$ cat config.mk
export PLATFORM = asap7
export DESIGN_NAME = int_ctrl
export DESIGN_NICKNAME = d
export VERILOG_FILES = /design/src/rtl/int_ctrl_pkg.sv /design/src/rtl/int_ctrl_lsb_onehot.sv /design/src/rtl/int_ctrl.sv
export SDC_FILE = /design/constraint.sdc
export NUM_CORES = 1
export LEC_CHECK = 0
export BUFFER_PORTS_ARGS = -buffer_cell BUFx2_ASAP7_75t_R
export CAP_MARGIN = 40
export CORE_ASPECT_RATIO = 0.75
export CORE_MARGIN = 2
export CORE_UTILIZATION = 35
export CORNER = TC
export CTS_CLUSTER_SIZE = 40
export DETAILED_ROUTE_END_ITERATION = 12
export GPL_TIMING_DRIVEN = 0
export PLACE_DENSITY = 0.71
export SLEW_MARGIN = 20
export SYNTH_ARGS = -nofsm -noshare
export SYNTH_HDL_FRONTEND = slang
export SYNTH_SLANG_ARGS = --single-unit
$ cat constraint.sdc
# times in ps, capacitances in fF
create_clock -name clk -period 550 [get_ports clk]
set_input_delay 55 -clock clk [delete_from_list [all_inputs] [get_ports clk]]
set_output_delay 55 -clock clk [all_outputs]
set_load 5 [all_outputs]
$ cat src/rtl/int_ctrl_pkg.sv
// Shared constants for the eight-line prioritised interrupt controller.
package int_ctrl_pkg;

    // Number of interrupt lines handled by the controller.
    localparam int unsigned INT_W = 8;

    // One-hot vector used by the CU for ALU overflow entry (line 0).
    localparam logic [INT_W-1:0] INT_OVF = 8'h01;

    // Default enable mask: every external line enabled; bit 0 is don't-care.
    localparam logic [INT_W-1:0] MASK_RST_DEF = 8'hFE;

    // Line 0 never takes an external request edge.
    localparam logic [INT_W-1:0] EXT_LINES = 8'hFE;

endpackage : int_ctrl_pkg

$ cat src/rtl/int_ctrl_lsb_onehot.sv
// Lowest-set-bit isolator: returns a one-hot copy of the least significant
// set bit of the input, or all zeros when the input is zero. Lower index
// means higher interrupt priority, so this picks the most urgent line.
import int_ctrl_pkg::*;

module lsb_onehot (
    input  logic [INT_W-1:0] data_in,
    output logic [INT_W-1:0] onehot
);

    logic [INT_W-1:0] neg_s;

    // Two's complement negate; AND with the original keeps only the lowest one.
    always_comb begin
        neg_s  = ~data_in + 8'd1;
        onehot = data_in & neg_s;
    end

endmodule : lsb_onehot

$ cat src/rtl/int_ctrl.sv
// Eight-line prioritised interrupt controller.
// Latches rising edges of irq[7:1] into pending, gates them with a writable
// enable mask, and tracks nested in-service interrupts driven by the CU's
// accept (s_calli) and return (s_reti) vectors.
// Optional build macro: INT_CTRL_SYNC_EN adds a 2-flop synchroniser on
// irq[7:1] ahead of the edge detector (request latency +2 cycles). Without
// it, irq must already be synchronous to clk.
import int_ctrl_pkg::*;

module int_ctrl #(
    parameter logic [INT_W-1:0] MASK_RST = MASK_RST_DEF
) (
    input  logic             clk,
    input  logic             reset,
    input  logic [INT_W-1:0] irq,
    input  logic [INT_W-1:0] s_calli,
    input  logic [INT_W-1:0] s_reti,
    input  logic             mask_we,
    input  logic [INT_W-1:0] mask_wdata,
    output logic [INT_W-1:0] min_bit_s,
    output logic [INT_W-1:0] min_bit_a,
    output logic [INT_W-1:0] pending,
    output logic [INT_W-1:0] in_service,
    output logic [INT_W-1:0] mask
);

    logic [INT_W-1:0] irq_s;
    logic [INT_W-1:0] irq_q_r;
    logic [INT_W-1:0] rise_s;
    logic [INT_W-1:0] pending_r;
    logic [INT_W-1:0] pending_nxt_s;
    logic [INT_W-1:0] in_service_r;
    logic [INT_W-1:0] in_service_nxt_s;
    logic [INT_W-1:0] mask_r;
    logic [INT_W-1:0] mask_nxt_s;
    logic [INT_W-1:0] req_enabled_s;

`ifdef INT_CTRL_SYNC_EN
    logic [INT_W-1:1] sync1_r;
    logic [INT_W-1:1] sync2_r;

    // Two-stage synchroniser for the asynchronous external request lines.
    always_ff @(posedge clk or negedge reset) begin
        if (!reset) begin
            sync1_r <= 7'd0;
            sync2_r <= 7'd0;
        end else begin
            sync1_r <= irq[INT_W-1:1];
            sync2_r <= sync1_r;
        end
    end

    // Line 0 is reserved for overflow and never sampled from irq.
    always_comb begin
        irq_s = {sync2_r, 1'b0};
    end
`else
    // Requests are already synchronous; line 0 is reserved and forced low.
    always_comb begin
        irq_s = {irq[INT_W-1:1], 1'b0};
    end
`endif

    // Previous sample of the request lines for rising-edge detection.
    always_ff @(posedge clk or negedge reset) begin
        if (!reset) begin
            irq_q_r <= 8'h00;
        end else begin
            irq_q_r <= irq_s;
        end
    end

    // Next-state logic: a new edge beats an accept so no request is lost,
    // and an accept beats a return for the same line.
    always_comb begin
        rise_s           = irq_s & ~irq_q_r & EXT_LINES;
        pending_nxt_s    = (pending_r & ~s_calli) | rise_s;
        in_service_nxt_s = (in_service_r & ~s_reti) | s_calli;
        if (mask_we) begin
            mask_nxt_s = mask_wdata;
        end else begin
            mask_nxt_s = mask_r;
        end
    end

    // Controller state: pending requests, nested in-service levels, mask.
    always_ff @(posedge clk or negedge reset) begin
        if (!reset) begin
            pending_r    <= 8'h00;
            in_service_r <= 8'h00;
            mask_r       <= MASK_RST;
        end else begin
            pending_r    <= pending_nxt_s;
            in_service_r <= in_service_nxt_s;
            mask_r       <= mask_nxt_s;
        end
    end

    // Mask only gates presentation; mask bit 0 is stored but never used.
    always_comb begin
        req_enabled_s = pending_r & mask_r & EXT_LINES;
    end

    lsb_onehot u_min_s (
        .data_in (req_enabled_s),
        .onehot  (min_bit_s)
    );

    lsb_onehot u_min_a (
        .data_in (in_service_r),
        .onehot  (min_bit_a)
    );

    assign pending    = pending_r;
    assign in_service = in_service_r;
    assign mask       = mask_r;

endmodule : int_ctrl

==> results.sh, run 1 <==
export IMPL_clock_latency_ps=50
export IMPL_drive_gt1_share_pct=41.2
export IMPL_critPathBufInv=1
export IMPL_clock_sinks=31
export IMPL_rrSetupSlack_ps=414
export IMPL_synth_distinct_cells=20
export IMPL_synthArstFlopShare_pct=100
export IMPL_status="complete, no violations"
export IMPL_avgSynthCellArea_sq_um=0.154
export IMPL_arrival_ps=271
export IMPL_ant_nets=0
export IMPL_cts_tree="done"
export IMPL_critPathTopFamily="compound AO/OA/AOI/OAI gates"
export IMPL_cts_clk_slew_worst_paths_ps=31
export IMPL_io_buffers=71
export IMPL_dr_pass1_iters=2
export IMPL_overflow=0
export IMPL_cts_resized=0
export IMPL_hp_start="irq[6]"
export IMPL_fin_crit_ps=326
export IMPL_postCtsSetupBuffers=0
export IMPL_cpPeakStageDelay_ps=76
export IMPL_ys_seq_elements=31
export IMPL_cts_buffer_depth=2
export IMPL_vias_per_cell=5.46
export IMPL_grt_max_degree=32
export IMPL_crit_chain="OA22x2 -> OA211x2 -> OA211x2 -> BUFx2"
export IMPL_skew_ps=2.67
export IMPL_numCtsBuffers=5
export IMPL_crit_slowest_cell="DFFASRHQNx1"
export IMPL_syn_inst=124
export IMPL_grt_pass1_vias=1458
export IMPL_pin_count=75
export IMPL_h_tree_depth=2
export IMPL_critPathLaunchType="register"
export IMPL_die_w_microns=12.5
export IMPL_gp_congestion=0.538
export IMPL_gr_usage_all_layers_pct=4.77
export IMPL_slew_violations=0
export IMPL_end_kind="primary output"
export IMPL_whs_path_depth=1
export IMPL_crit_type="reg -> out"
export IMPL_start_util_pct=36.4
export IMPL_drt_iter0_drc=15
export IMPL_synth_area_sq_um=19.1
export IMPL_maxSlewHeadroom_pct=52.0
export IMPL_ys_warn_count=1
export IMPL_routed_wl_microns=495
export IMPL_dieArea_sq_um=130
export IMPL_post_route_period_util_pct=59.2
export IMPL_antennaDiodeCount=0
export IMPL_die_h_microns=10.4
export IMPL_wire_per_inst_microns=1.74
export IMPL_rr_worst_depth=2
export IMPL_hold_viol=0
export IMPL_power_density_nw_per_um2=5180
export IMPL_coreArea_sq_um=52.3
export IMPL_area_growth_pct=47.3
export IMPL_tns_ps=0
export IMPL_crit_top_cell="OA211x2"
export IMPL_yosysSeqAreaShare_pct=61.7
export IMPL_p_leak_nw=17.7
export IMPL_hpwl_microns=418
export IMPL_hold_path_end="irq_q_r[6]"
export IMPL_drc=0
export IMPL_fin_nets=272
export IMPL_fp_row_count=23
export IMPL_path_max_fanout=4
export IMPL_hold_buffers=1
export IMPL_grt_pass1_wl_microns=775
export IMPL_cts_root_buffer="BUFx2"
export IMPL_vdd_drop_max_v=0.00153
export IMPL_num_vias=1551
export IMPL_rsz0062_at_grt="no"
export IMPL_cp_required_ps=495
export IMPL_finalSetupViolCount=0
export IMPL_crit_path_start="mask[1]"
export IMPL_finalPower_mw=0.146
export IMPL_reg2reg_from="in_service[0]"
export IMPL_reg2reg_to="in_service[0]"
export IMPL_maxCapViolations=0
export IMPL_fmax_mhz=3070
export IMPL_hold_path_class="in -> reg"
export IMPL_ys_flop_type="DFFASRHQNx1"
export IMPL_worst_slew_pin_slew_ps=154
-- synthesized netlist by cell type, types with 3 or more instances --
cell	instances	area, sq um
OA211x2	3	0.350
AND3x1	4	0.350
BUFx2	3	0.219
AO21x1	6	0.525
AND4x1	5	0.510
AO22x1	7	0.919
INVx1	35	1.53
OA21x2	3	0.306
NAND2x1	3	0.262
DFFASRHQNx1	31	11.8
NOR2x1	8	0.700
OAI21x1	7	0.816
-- placed cells by master, fill, tap and decap left out, drive strengths merged --
cell type  count
NOR2           8
OR2            1
DFFASRHQN     31
AND5           1
AND4           5
OA22           1
AO22           7
AND3           4
OA211          3
AOI21          1
BUF           87
AO21           6
TIELO          1
OA21           3
AND2           2
NAND2          3
TIEHI         31
INV           36
OAI21          7
-- cell type report --
class | instances | area, sq um
fill | 332 | 24.2
timing repair buffer | 76 | 5.54
clock buffer | 7 | 0.744
sequential | 31 | 11.8
buffer | 4 | 0.306
multi-input combinational | 52 | 5.38
tap | 46 | 1.34
inverter | 35 | 1.53
tie | 32 | 1.40
clock inverter | 1 | 0.0729
-- worst max path at each step --
stage          depth (start not counted)            to
2_1_floorplan                          3  min_bit_s[6]
6_report                               4  min_bit_s[6]
3_5_place_dp                           4  min_bit_s[6]
5_1_grt                                4  min_bit_s[6]
3_3_place_gp                           4  min_bit_s[6]
4_1_cts                                4  min_bit_s[6]
-- cells by family after synthesis --
| logic type | Yosys count | share of synthesized area [%] |
|---|---|---|
| compound gates | 28 | 16.7 |
| buf+inv | 39 | 9.64 |
| flops | 31 | 61.7 |
| other cells | 2 | 0.459 |
| simple gates | 24 | 11.6 |
-- flip-flops by register name, indices dropped and copies added (netlist names) --
| register | flops |
|---|---|
| mask | 8 |
| irq_q_r | 7 |
| in_service | 8 |
| pending | 8 |
-- metal layers --
metal  vias to the layer above  routed length [microns]  GRT usage, %
M7                           -                        0             0
M6                           0                        0             0
M5                           0                       45          2.68
M4                          50                       61          3.32
M3                         103                      207          8.39
M2                         818                      180          9.29
M1                         580                        -             -
-- power by group --
part	switching [mW]	internal (mW)	leakage [nW]	total [mW]
clock network	0.0231	0.0236	0.964	0.0467
logic	0.0229	0.0140	11.2	0.0370
registers	0.00379	0.0581	5.57	0.0619
-- through the flow --
stage / instances / worst slack, ps / util (%) / instance area (sq um) / hold slack (ps)
3_5_place_dp: 271 / 284 / 51.4 / 26.9 / 55.4
5_1_grt: 284 / 214 / 53.7 / 28.1 / 0.0261
6_report: 284 / 224 / 53.7 / 28.1 / 3.26
3_3_place_gp: 271 / 285 / 51.4 / 26.9 / 55.9
4_1_cts: 280 / 222 / 53.1 / 27.8 / 0.594
2_1_floorplan: 154 / 309 / - / 20.4 / 28.3
Power figures use the tool's default switching activity.
==> run 2, diff against run 1 <==
Clock period 550 ps to 330 ps, I/O delays scaled along.
==> results.sh, run 2 (synthesized netlist as in run 1, its figures left out) <==
export IMPL_start_util_pct=36.4
export IMPL_clock_sinks=31
export IMPL_antennaDiodeCount=0
export IMPL_clock_latency_ps=49
export IMPL_maxSlewHeadroom_pct=53.2
export IMPL_hold_path_class="in -> async"
export IMPL_grt_pass1_vias=1640
export IMPL_wire_per_inst_microns=1.66
export IMPL_rrSetupSlack_ps=194
export IMPL_fin_nets=304
export IMPL_pwr_share_comb_pct=27.5
export IMPL_hold_buffers=36
export IMPL_h_tree_depth=2
export IMPL_multi_input_area_sq_um=5.38
export IMPL_worst_slew_pin_slew_ps=150
export IMPL_critPathLaunchType="register"
export IMPL_cts_tree="done"
export IMPL_dp_slack_ps=85.6
export IMPL_grt_pass1_wl_microns=834
export IMPL_fill_cells=324
export IMPL_reg2reg_from="in_service[0]"
export IMPL_status="complete, but fails checks"
export IMPL_p_int_mw=0.165
export IMPL_die_h_microns=10.4
export IMPL_skew_ps=2.70
export IMPL_pin_count=75
export IMPL_dr_pass1_iters=2
export IMPL_routed_wl_microns=524
export IMPL_sw_frac_of_total_pct=34.0
export IMPL_grt_max_degree=32
export IMPL_vias_per_cell=5.24
export IMPL_hold_viol=1
export IMPL_tns_ps=0
export IMPL_holdWs_ps=-0.320
export IMPL_cts_resized=0
export IMPL_gp_congestion=0.538
export IMPL_num_vias=1657
export IMPL_rr_worst_depth=2
export IMPL_cts_root_buffer="BUFx2"
export IMPL_ant_nets=0
export IMPL_overflow=0
export IMPL_layout_commonest_cell="BUFx2"
export IMPL_hpwl_microns=418
export IMPL_coreArea_sq_um=52.3
export IMPL_die_w_microns=12.5
export IMPL_path_max_fanout=4
export IMPL_drive_gt1_share_pct=48.1
export IMPL_fin_ws_ps=26.6
export IMPL_drt_iter0_drc=19
export IMPL_seqPwrFrac_pct=41.4
export IMPL_maxCapViolations=0
export IMPL_fp_row_count=23
export IMPL_power_density_nw_per_um2=8210
export IMPL_dieArea_sq_um=130
export IMPL_post_route_period_util_pct=91.9
export IMPL_p_leak_nw=20.0
export IMPL_postCtsSetupBuffers=0
export IMPL_fmax_mhz=3300
export IMPL_numCtsBuffers=5
export IMPL_io_buffers=71
export IMPL_cts_clk_slew_worst_paths_ps=31
export IMPL_drc=0
export IMPL_switchingPower_mw=0.0848
export IMPL_area_growth_pct=59.5
export IMPL_cts_buffer_depth=2
export IMPL_power_frac_clock_pct=31.2
export IMPL_violations="negative hold slack"
export IMPL_rsz0062_at_grt="no"
export IMPL_slew_violations=0
export IMPL_gr_usage_all_layers_pct=5.05
export IMPL_finalSetupViolCount=0
export IMPL_fin_crit_ps=303
export IMPL_vdd_drop_max_v=0.00260
export IMPL_crit_type="reg -> out"
export IMPL_cp_required_ps=297
export IMPL_reg2reg_to="in_service[0]"
export IMPL_seqCellArea_sq_um=11.8
export IMPL_most_common_layout_cells="116 x BUFx2, 35 x INVx1, 31 x DFFASRHQNx1, 31 x TIEHIx1, 8 x NOR2x1"
export IMPL_end_kind="primary output"
export IMPL_arrival_ps=270
## run 2: changes by cell type in the layout (fill, tap and decap cells not counted), sizes merged
cell  delta
BUF     +32
## run 2: final cells by class
cell class / count / area share [%]
plain buffers: 4 / 1.01
well taps: 46 / 4.41
inverters: 35 / 5.04
tie cells: 32 / 4.60
clock inverters: 1 / 0.240
multi-input cells: 52 / 17.7
repair buffers: 108 / 25.9
flip-flops and latches: 31 / 38.7
clock buffers: 7 / 2.45
## run 2: metrics by stage
step | total power [mW] | std cells | hold slack, ps | utilization (%) | instance area, sq um
finish | 0.249 | 316 | -0.320 | 58.1 | 30.4
global route | 0.258 | 316 | 1.78 | 58.1 | 30.4
CTS | 0.251 | 315 | 0.571 | 58.0 | 30.3
detailed placement | 0.167 | 271 | 39.5 | 51.4 | 26.9
global placement | 0.167 | 271 | 39.3 | 51.4 | 26.9
floorplan | 0.144 | 154 | 6.33 | - | 20.4
## run 2: per-layer routing
layer	GRT usage, %	vias to the layer above	wire length [microns]
M3	9.75	107	237
M2	9.47	860	188
M1	-	644	-
M7	0	-	0
M4	3.16	46	58
M6	0	0	0
M5	2.46	0	39
## run 2: how the worst max path moves through the flow
stage	start	end	slack, ps	depth (start not counted)
3_5_place_dp	mask[1]	min_bit_s[6]	86	4
4_1_cts	mask[1]	min_bit_s[6]	24	4
6_report	mask[1]	min_bit_s[6]	27	4
5_1_grt	mask[1]	min_bit_s[6]	16	4
2_1_floorplan	mask[1]	min_bit_s[6]	111	3
3_3_place_gp	mask[1]	min_bit_s[6]	87	4
## run 2: critical path, stage by stage, from the launching register on
cell         delay, ps
DFFASRHQNx1         76
OA22x2              38
OA211x2             40
OA211x2             37
BUFx2               28
## run 2: power by group through the flow
| stage | combinational (mW) | clock (mW) | sequential (mW) |
|---|---|---|---|
| after global placement | 0.0610 | 0 | 0.106 |
| after detailed placement | 0.0614 | 0 | 0.106 |
| after global routing | 0.0723 | 0.0818 | 0.104 |
| after floorplan | 0.0385 | 0 | 0.105 |
| final | 0.0685 | 0.0777 | 0.103 |
| after CTS | 0.0689 | 0.0792 | 0.103 |
==> run 3, diff against run 2 <==
Clock period 330 ps to 285 ps, I/O delays scaled along.
==> results.sh, run 3 (synthesized netlist as in run 1, its figures left out) <==
export IMPL_cts_root_buffer="BUFx2"
export IMPL_hpwl_microns=418
export IMPL_pwr_share_comb_pct=28.9
export IMPL_crit_type="reg -> out"
export IMPL_dp_slack_ps=45.1
export IMPL_path_max_fanout=4
export IMPL_fin_crit_ps=288
export IMPL_drt_iter0_drc=19
export IMPL_finalSetupViolCount=1
export IMPL_die_w_microns=12.5
export IMPL_cts_tree="done"
export IMPL_crit_slowest_cell="DFFASRHQNx1"
export IMPL_p_int_mw=0.195
export IMPL_slew_violations=0
export IMPL_finalPower_mw=0.294
export IMPL_fmax_mhz=3470
export IMPL_die_h_microns=10.4
export IMPL_fin_nets=320
export IMPL_hold_path_class="in -> reg"
export IMPL_pin_count=75
export IMPL_drc=0
export IMPL_grt_max_degree=32
export IMPL_routed_wl_microns=541
export IMPL_antennaDiodeCount=0
export IMPL_cts_clk_slew_worst_paths_ps=31
export IMPL_drive_gt1_share_pct=51.4
export IMPL_switchingPower_mw=0.0994
export IMPL_crit_chain="OA22x2 -> OA211x2 -> OA211x2 -> BUFx6f"
export IMPL_fin_ws_ps=-3.11
export IMPL_dr_pass1_iters=2
export IMPL_holdWs_ps=2.82
export IMPL_start_util_pct=36.4
export IMPL_clock_latency_ps=50
export IMPL_area_growth_pct=66.8
export IMPL_h_tree_depth=2
export IMPL_maxCapViolations=0
export IMPL_rrSetupSlack_ps=133
export IMPL_vdd_drop_max_v=0.00309
export IMPL_gr_usage_all_layers_pct=5.17
export IMPL_cpPeakStageDelay_ps=73
export IMPL_wire_per_inst_microns=1.63
export IMPL_routedLengthm2_microns=199
export IMPL_finish_utilization_pct=60.8
export IMPL_hold_viol=0
export IMPL_overflow=0
export IMPL_wl_m3_microns=244
export IMPL_end_kind="primary output"
export IMPL_power_density_nw_per_um2=9260
export IMPL_most_common_layout_cells="122 x BUFx2, 35 x INVx1, 31 x DFFASRHQNx1, 31 x TIEHIx1, 10 x BUFx3"
export IMPL_post_route_period_util_pct=101
export IMPL_layout_commonest_cell="BUFx2"
export IMPL_grt_pass1_wl_microns=865
export IMPL_cts_buffer_depth=2
export IMPL_clock_sinks=31
export IMPL_status="complete, but fails checks"
export IMPL_cp_required_ps=257
export IMPL_ant_nets=0
export IMPL_p_leak_nw=21.9
export IMPL_critPathLaunchType="register"
export IMPL_fp_row_count=23
export IMPL_dr_wl_m4_microns=58
export IMPL_violations="negative setup slack"
export IMPL_gp_congestion=0.538
export IMPL_power_frac_clock_pct=30.6
export IMPL_critPathTopFamily="compound AO/OA/AOI/OAI gates"
export IMPL_crit_top_cell="OA211x2"
export IMPL_skew_ps=2.80
export IMPL_worst_slew_pin_slew_ps=151
export IMPL_num_vias=1732
export IMPL_numCtsBuffers=5
export IMPL_critPathBufInv=1
export IMPL_vias_per_cell=5.22
export IMPL_arrival_ps=260
export IMPL_dieArea_sq_um=130
export IMPL_seqPwrFrac_pct=40.5
export IMPL_final_cells=332
export IMPL_grt_pass1_vias=1714
export IMPL_sw_frac_of_total_pct=33.8
export IMPL_coreArea_sq_um=52.3
export IMPL_io_buffers=71
export IMPL_rsz0062_at_grt="yes"
export IMPL_maxSlewHeadroom_pct=53.0
export IMPL_dp_cells=271
==> run 3: per-stage QoR <==
| step | area (sq um) | setup TNS (ps) |
|---|---|---|
| global route | 31.8 | -15.6 |
| finish | 31.8 | -3.11 |
| detailed placement | 26.9 | 0 |
| floorplan | 20.4 | 0 |
| CTS | 31.2 | -8.86 |
| global placement | 26.9 | 0 |
==> run 3: final cells by class <==
cell class | count | area (sq um)
Buffer | 4 | 0.306
Tap cell | 46 | 1.34
Sequential cell | 31 | 11.8
Timing Repair Buffer | 124 | 9.24
Inverter | 35 | 1.53
Clock inverter | 1 | 0.0729
Multi-Input combinational cell | 52 | 5.39
Fill cell | 316 | 20.5
Clock buffer | 7 | 0.744
Tie cell | 32 | 1.40
==> run 3: path summary, 6_finish.rpt <==
path,cells past startpoint,from,to
worst max-delay path,4,mask[1],min_bit_s[6]
worst min-delay path,4,mask_wdata[7],mask[7]
worst max register to register,3,in_service[1],in_service[1]
worst min register to register,1,pending[0],pending[0]
max in group asynchronous,2,reset,mask[3]
min in group asynchronous,2,reset,irq_q_r[7]
==> run 3: per-layer routing <==
metal | track usage [%] | part of all wire [%]
M2 | 10.1 | 37
M3 | 9.80 | 45
M4 | 3.04 | 11
M5 | 2.46 | 6.8
M6 | 0 | 0
M7 | 0 | 0
==> run 3: worst reg2reg max path: stages (launching register included) <==
cell and delay (ps):
DFFASRHQNx1 81, BUFx3 30, OAI21x1 11, BUFx2 18
==> run 3: power by group through the flow <==
stage / sequential (mW) / clock [mW] / combinational, mW
after floorplan: 0.122 / 0 / 0.0446
after global placement: 0.122 / 0 / 0.0706
after detailed placement: 0.123 / 0 / 0.0711
after CTS: 0.119 / 0.0917 / 0.0830
after global routing: 0.120 / 0.0948 / 0.0899
final: 0.119 / 0.0899 / 0.0852
==> run 3: timing repair <==
item	in CTS	in global routing
setup endpoints to repair	2	4
pin swaps	1	1
resized for setup	4	4
hold buffers	45	3
setup buffers	1	4
gates cloned	0	0
hold endpoints to repair	37	3
